[src/rtl/fetch_stage.sv]
// Instruction-fetch stage: owns the PC, addresses the combinational instruction
// memory and captures the returned word into the IF/ID register for decode.
module fetch_stage #(
    parameter logic [31:0] RESET_PC = 32'h0000_0000
) (
    input  logic        Clk,
    input  logic        Rst,
    input  logic        Stall,
    input  logic        Flush,
    input  logic        Redirect,
    input  logic [31:0] RedirectPC,
    output logic [31:0] IMemAddress,
    input  logic [31:0] IMemInstruction,
    output logic [31:0] PC,
    output logic [31:0] IF_ID_Instruction,
    output logic [31:0] IF_ID_PCPlus4,
    output logic        IF_ID_Valid,
    output logic [31:0] FetchCount
);

    logic [31:0] r_pc;
    logic [31:0] r_if_id_instruction;
    logic [31:0] r_if_id_pc_plus4;
    logic        r_if_id_valid;
    logic [31:0] r_fetch_count;

    logic [31:0] w_pc_plus4;
    logic [31:0] w_next_pc;
    logic        w_squash;
    logic        w_load;

    assign w_pc_plus4 = r_pc + 32'd4;
    assign w_squash   = Flush | Redirect;
    assign w_load     = !w_squash && !Stall;

    // A redirect must never be blocked by a decode stall, so it is tested first.
    always_comb begin
        // NOTE: default assignment first so every path drives w_next_pc and no latch is inferred.
        w_next_pc = w_pc_plus4;
        if (Redirect) begin
            w_next_pc = {RedirectPC[31:2], 2'b00};
        end else if (Stall) begin
            w_next_pc = r_pc;
        end
    end

    always_ff @(posedge Clk or negedge Rst) begin
        if (!Rst) begin
            // NOTE: non-blocking assignments for all registered state so every update sees pre-edge values.
            r_pc                <= {RESET_PC[31:2], 2'b00};
            r_if_id_instruction <= 32'd0;
            r_if_id_pc_plus4    <= 32'd0;
            r_if_id_valid       <= 1'b0;
            r_fetch_count       <= 32'd0;
        end else begin
            r_pc <= w_next_pc;
            if (w_squash) begin
                r_if_id_instruction <= 32'd0;
                r_if_id_pc_plus4    <= 32'd0;
                r_if_id_valid       <= 1'b0;
            end else if (w_load) begin
                r_if_id_instruction <= IMemInstruction;
                r_if_id_pc_plus4    <= w_pc_plus4;
                r_if_id_valid       <= 1'b1;
            end
            // Counter saturates rather than wrapping so long runs never read as short ones.
            if (w_load && (r_fetch_count != 32'hFFFF_FFFF)) begin
                r_fetch_count <= r_fetch_count + 32'd1;
            end
        end
    end

    assign IMemAddress       = r_pc;
    assign PC                = r_pc;
    assign IF_ID_Instruction = r_if_id_instruction;
    assign IF_ID_PCPlus4     = r_if_id_pc_plus4;
    assign IF_ID_Valid       = r_if_id_valid;
    assign FetchCount        = r_fetch_count;

endmodule
[config.mk]
export PLATFORM = asap7
export DESIGN_NAME = fetch_stage
export DESIGN_NICKNAME = d
export VERILOG_FILES = /design/src/rtl/fetch_stage.sv
export SDC_FILE = /design/constraint.sdc
export NUM_CORES = 1
export LEC_CHECK = 0
export BUFFER_PORTS_ARGS = -buffer_cell BUFx2_ASAP7_75t_R
export CORE_MARGIN = 2
export CORE_UTILIZATION = 32
export CORNER = BC
export DETAILED_ROUTE_END_ITERATION = 12
export PLACE_DENSITY = 0.56
export SYNTH_ARGS = -nofsm -noshare
export SYNTH_HDL_FRONTEND = slang
export SYNTH_SLANG_ARGS = --single-unit
[constraint.sdc]
# times in ps, capacitances in fF
create_clock -name Clk -period 270 [get_ports Clk]
set_input_delay 40.5 -clock Clk [delete_from_list [all_inputs] [get_ports Clk]]
set_output_delay 40.5 -clock Clk [all_outputs]
set_load 1 [all_outputs]
==> run metrics, run 1 <==
clk sink count between 100 and 150; Initial Util 32.42%; final hold viol count 0; Max-Slew Margin vs Limit 71.74%; total routed wirelength roughly 2.9 mm; simple-gate share of the synthesized area around 18%; final worst path period share ~96%; Internal ~1.1 mW; M2 usage between 10% and 20%; # DRC 0; vias in the first global route 7390; die width between 20 and 25 um; Top FF cell, synth DFFASRHQNx1; root buf cell BUFx4; Post-CTS Resized 0; Total GRT Usage under 10%; final setup vio count 0; Clock transition at path regs around 11 ps; arrival time at the worst endpoint about 310 ps; Max Transition Viols Final 0; routed len/inst 2.364 um; CTS tree done; Die Area about 460 um^2; hold path start RedirectPC[24]; largest net degree at the start of global routing 48; via count 8017; grt peak-use layer M2; share of layout cells above drive strength 1 around two fifths; Adder-Cell Fraction of Synth Area 0%; M4 Use GR under 10%; Final #Nets approximately 1100; Max FO, Critical Path 12; H-tree depth 4; synthesized area about 97 um^2; Post-DP HPWL roughly 2.1 mm; worst min path class in -> reg; Port-buffer cells ~220; core area around 300 um^2; min Tclk post-route between 200 and 300 ps; fraction of registers with async set/reset 100.0%; global route overflow 0; fraction of the mapped netlist area in compound gates 16.75%; largest family of logic cells by synthesized area simple AND/OR/NAND/NOR gates; kind of critical path reg -> reg; Initial DRC Count 231; post-synth cell types 31; std cell rows 64; Comb power frac between 20% and 30%; Sw Pwr roughly 550 uW; Post-Layout Cell Count roughly 1200; Setup crit end kind register; RSZ-0062 raised after global routing false; clk buf depth 2; number of max-cap violations 0; xor/xnor share of the synthesized area 5.103%; area grow syn2layout 33.18%; clk_skew between 4 and 5 ps; sequential cell area fraction in the yosys report 48.64%; post-route ant nets 0; Syn Inst Count ~700; VDD IR max between 3 and 4 mV; pwr dens around 13000 nW/um^2; Top Ports 230; Avg Vias per Cell between 6 and 7; die height roughly 21 um; Reg power frac 34.5%; CP Data Required Time 317 ps; syn avg cell area around 0.14 um^2; leakage 64.90 nW; Worst-Margin Slew around 90 ps; synthesized flop and latch total around 130; Achievable Freq approximately 3.9 GHz; drt pass-1 iters 4; Clk pwr share 43.3%; CP startpoint IMemAddress[6]$_DFFE_PN0P_; first-pass GRT wire length between 4 and 5 mm; CTS buffer count 17; switching share of power approximately 32%; worst reg2reg startpoint IMemAddress[6]$_DFFE_PN0P_; worst skew pair latency between 60 and 70 ps; GR Util M3 between 10% and 20%; RePlAce Congestion between 0.5 and 0.6; critical path launch point type register; # diodes 0; placed insts between 1000 and 1500; outcome completed; Setup TNS 0 ps; reg2reg setup slack around 11 ps; Syn. warnings 1
==> through the flow <==
| stage | cell area, um^2 | util (%) | hold WS, ps | setup WS, ps | total power, mW |
|---|---|---|---|---|---|
| floorplan | 103.1 | - | 23.60 | 25.12 | 0.8255 |
| global placement | 120.3 | 40.05 | 40.76 | 17.98 | 0.9540 |
| detailed placement | 120.3 | 40.05 | 41.73 | 17.78 | 0.9549 |
| CTS | 129.4 | 43.06 | 0.01740 | 14.40 | 1.713 |
| global route | 129.7 | 43.18 | 0.02015 | 8.075 | 1.757 |
| finish | 129.7 | 43.18 | 3.062 | 11.26 | 1.695 |
==> cells by family after synthesis <==
group	after synthesis
AND/OR/NAND/NOR	182
XOR/XNOR	31
buffers and inverters	209
flip-flops	125
AO/OA/AOI/OAI	141
other	2
==> layout make-up <==
class                           count  area [um^2]
Multi-Input combinational cell    354        38.52
Clock inverter                     12        1.064
Tie cell                          131        5.730
Inverter                          131        5.730
Timing Repair Buffer              317        23.84
Fill cell                        1581        170.7
Tap cell                          128        3.732
Clock buffer                       20        3.747
Sequential cell                   125        47.39
==> critical path, cell delays in order (launching register included) <==
cell	delay, ps
DFFASRHQNx1	42
OR5x1	49
OR4x1	47
BUFx6f	24
OR4x1	36
XNOR2x2	24
AO32x1	17
==> synthesized netlist by cell type, drive strengths merged, types with 3 or more instances <==
cell | n | area, um^2
OAI21 | 19 | 2.216
AND2 | 22 | 1.925
NOR3 | 6 | 0.9623
OA211 | 7 | 0.8165
BUF | 78 | 5.701
AO221 | 3 | 0.4374
AO21 | 28 | 2.449
INV | 131 | 5.730
AO32 | 62 | 7.232
NAND2 | 19 | 1.662
OR5 | 12 | 1.400
XNOR2 | 29 | 4.651
NOR2 | 11 | 0.9623
OR3 | 44 | 3.849
DFFASRHQN | 125 | 47.39
OA21 | 3 | 0.3062
AOI21 | 6 | 0.6998
OR2 | 18 | 1.575
OR4 | 34 | 3.470
AOI22 | 4 | 0.5832
AND3 | 14 | 1.225
==> layer usage <==
metal / wire, um / vias to the layer above / share of wire (%)
M3: 1387 / 508 / 48
M4: 301 / 147 / 10
M5: 132 / 4 / 4.6
M2: 1057 / 4380 / 37
M1: - / 2978 / -
M7: 0 / - / 0
M6: 0 / 0 / 0
==> registers in the layout, summed over array words and instances, names as in the netlist <==
signal and flops:
FetchCount 32, IF_ID_PCPlus4 30, IMemAddress 30, IF_ID_Valid 1, IF_ID_Instruction 32
==> cell usage in the layout (no fill, tap or decap), drive strengths merged <==
cell type  synthesis  routed
AND4               2       2
XOR2               2       2
OR2               18      18
OA211              7       7
AO221              3       3
OAI22              1       1
INV              131     143
AO22               2       2
AND2              22      22
AO21              28      28
DFFASRHQN        125     125
AOI221             2       2
BUF               78     337
OAI21             19      19
XNOR2             29      29
AOI22              4       4
NOR3               6       6
OR3               44      44
OR4               34      34
AND3              14      14
OA22               2       2
OA21               3       3
NAND2             19      19
TIELO              1       6
AO32              62      62
NOR2              11      11
TIEHI              1     125
AOI21              6       6
AO31               2       2
OR5               12      12
==> what timing repair did <==
item                                   4_1_cts  5_1_grt
setup endpoints to repair                    0        0
endpoints found under the hold margin       75        5
setup buffers                                0        0
hold buffers                                58        5
==> power groups by stage <==
stage	Combinational [mW]	Clock (mW)	Sequential, mW
after floorplan	0.232	0	0.593
after global placement	0.359	0	0.595
after detailed placement	0.359	0	0.596
after CTS	0.380	0.748	0.585
after global routing	0.400	0.770	0.587
final	0.377	0.734	0.585
==> worst paths after layout <==
check,to,cells past startpoint
max,IF_ID_PCPlus4[25]$_DFFE_PN0P_,6
min,IMemAddress[24]$_DFFE_PN0P_,3
max reg2reg,IF_ID_PCPlus4[25]$_DFFE_PN0P_,6
min reg2reg,FetchCount[31]$_DFFE_PN0P_,1
max in group asynchronous,IF_ID_PCPlus4[11]$_DFFE_PN0P_,3
min in group asynchronous,IF_ID_PCPlus4[24]$_DFFE_PN0P_,3
No activity file was read; power rests on OpenSTA's default activity.
==> run 2, diff against run 1 <==
==> config.mk (replaced) <==
export PLATFORM = asap7
export DESIGN_NAME = fetch_stage
export DESIGN_NICKNAME = d
export VERILOG_FILES = /design/src/rtl/fetch_stage.sv
export SDC_FILE = /design/constraint.sdc
export NUM_CORES = 1
export LEC_CHECK = 0
export CORE_MARGIN = 1
export CORE_UTILIZATION = 32
export CORNER = BC
export DETAILED_ROUTE_END_ITERATION = 12
export DONT_BUFFER_PORTS = 1
export PLACE_DENSITY = 0.49
export REMOVE_ABC_BUFFERS = 1
export SYNTH_ARGS = -nofsm -noshare
export SYNTH_HDL_FRONTEND = slang
export SYNTH_SLANG_ARGS = --single-unit
==> run metrics, run 2 (synthesized netlist as in run 1, its figures left out) <==
most frequent cells in the layout BUFx2 (139), INVx1 (131), DFFASRHQNx1 (125), TIEHIx1 (125), AO32x1 (62); Worst-Margin Slew roughly 190 ps; Hold WS approximately 2.7 ps; final hold viol count 0; root buf cell BUFx4; post-route ant nets 0; kind of critical path reg -> reg; clk_skew between 5 and 6 ps; Setup crit end kind register; outcome completed; Total GRT Usage about 8.0%; total routed wirelength around 2.5 mm; min Tclk post-route 256.1 ps; # diodes 0; most common cell after layout, fill and taps aside BUFx2; Initial Util between 30% and 40%; largest net degree at the start of global routing about 130; CP dominant cell by count OR4x1; Achievable Freq between 3 and 4 GHz; CP Cell Sequence OR5x2, OR4x1, BUFx3, OR4x1, OR4x1, OA211x2, BUFx2; final worst path period share about 95%; area grow syn2layout 22.51%; Top Ports between 200 and 250; pre-CTS setup slack 19.41 ps; CP Depth 7; fin worst setup slack between 10 and 15 ps; Max-Slew Margin vs Limit 41.49%; placed inst area 103.8 um^2; hold depth 3; Avg Vias per Cell slightly below 7; Comb power frac between 10% and 20%; clk sink count between 100 and 150; first-pass GRT wire length around 3.8 mm; # fillers between 1500 and 2000; worst skew pair latency ~64 ps; number of max-cap violations 0; placed insts around 900; Top delay family on crit path simple AND/OR/NAND/NOR gates; Internal approximately 1.1 mW; pwr dens 13540 nW/um^2; Max FO, Critical Path 6; clk buf depth 2; leakage around 57 nW; std cell rows 64; sequential cell area approximately 47 um^2; Post-DP HPWL about 1.7 mm; drt pass-1 iters 4; Reg power frac about 36%; Initial DRC Count 253; Multi-input gate area between 30 and 40 um^2; Die Area 378.2 um^2; slowest stage cell, crit path OR5x2; VDD IR max ~4 mV; Largest stage delay, worst path between 40 and 50 ps; worst min path class in -> reg; arrival time at the worst endpoint roughly 310 ps; Post-Layout Cell Count between 1000 and 1500; CTS buffer count 17; final instance area about 120 um^2; Port-buffer cells 0; RePlAce Congestion ~0.54; Max Transition Viols Final 0; RSZ-0062 raised after global routing false; switching share of power around 34%; die width 19.45 um; CTS tree done; Sw Pwr approximately 540 uW; share of layout cells above drive strength 1 a little under a third; Buf/Inv on CP 2; H-tree depth 4; Final #Nets 1000; Clock transition at path regs 12 ps; Clk pwr share between 40% and 50%; Reg2Reg Depth 7; # DRC 0; vias in the first global route 7003; critical path launch point type register; via count 7424; routed len/inst between 2 and 2.5 um; core area 300.5 um^2; CP Data Required Time 328 ps; final setup vio count 0; global route overflow 0; die height around 19 um
-- run 2: changes by cell type in the layout (fill, tap and decap cells not counted), moves of 2 or more --
cell,previous run,this run
BUFx2,285,139
BUFx6f,4,1
CKINVDCx5p33,0,2
INVx4,3,5
-- run 2: stage by stage --
| step | TNS (ps) | util, % | power, mW |
|---|---|---|---|
| floorplan | -3.228 | - | 0.7893 |
| global placement | 0 | 34.54 | 0.8362 |
| detailed placement | 0 | 34.54 | 0.8370 |
| CTS | 0 | 39.47 | 1.626 |
| global route | 0 | 39.72 | 1.673 |
| finish | 0 | 39.72 | 1.616 |
-- run 2: what timing repair did --
| action | 4_1_cts | 5_1_grt |
|---|---|---|
| hold endpoints to repair | 188 | 9 |
| hold buffers | 131 | 9 |
| setup buffers | 0 | 1 |
| setup endpoints to repair | 0 | 1 |
-- run 2: layout make-up --
type / count / area share (%)
Timing Repair Buffer: 171 / 10.96
Multi-Input combinational cell: 354 / 32.30
Sequential cell: 125 / 39.70
Tie cell: 131 / 4.801
Inverter: 131 / 4.801
Clock inverter: 15 / 1.490
Tap cell: 128 / 3.127
Clock buffer: 17 / 2.822
-- run 2: tightest hold or removal path, cell delays in order --
cell    delay [ps]
BUFx2           10
AND2x2          13
AO21x1          12
-- run 2: path summary, 6_finish.rpt --
check | from | endpoint | slack (ps)
min in group asynchronous | Rst | FetchCount[7]$_DFFE_PN0P_ | 4
hold / removal | RedirectPC[11] | IMemAddress[11]$_DFFE_PN0P_ | 3
setup reg to reg | IMemAddress[5]$_DFFE_PN0P_ | IMemAddress[16]$_DFFE_PN0P_ | 14
setup / recovery | IMemAddress[5]$_DFFE_PN0P_ | IMemAddress[16]$_DFFE_PN0P_ | 14
hold reg to reg | FetchCount[31]$_DFFE_PN0P_ | FetchCount[31]$_DFFE_PN0P_ | 40
max in group asynchronous | Rst | IF_ID_Instruction[27]$_DFFE_PN0P_ | 211
-- run 2: power groups by stage --
stage,clock network [mW],registers (mW),logic [mW]
6_report,0.728,0.586,0.302
3_5_place_dp,0,0.596,0.241
2_1_floorplan,0,0.603,0.187
3_3_place_gp,0,0.596,0.240
4_1_cts,0.739,0.586,0.301
5_1_grt,0.764,0.589,0.320
-- run 2: metal layers --
layer  routed length [um]  part of all wire, %  GRT usage (%)
M6                      0                    0              0
M4                    271                   11          4.139
M5                    101                  4.0          2.419
M3                   1203                   47          15.87
M2                    964                   38          17.05
M7                      0                    0              0
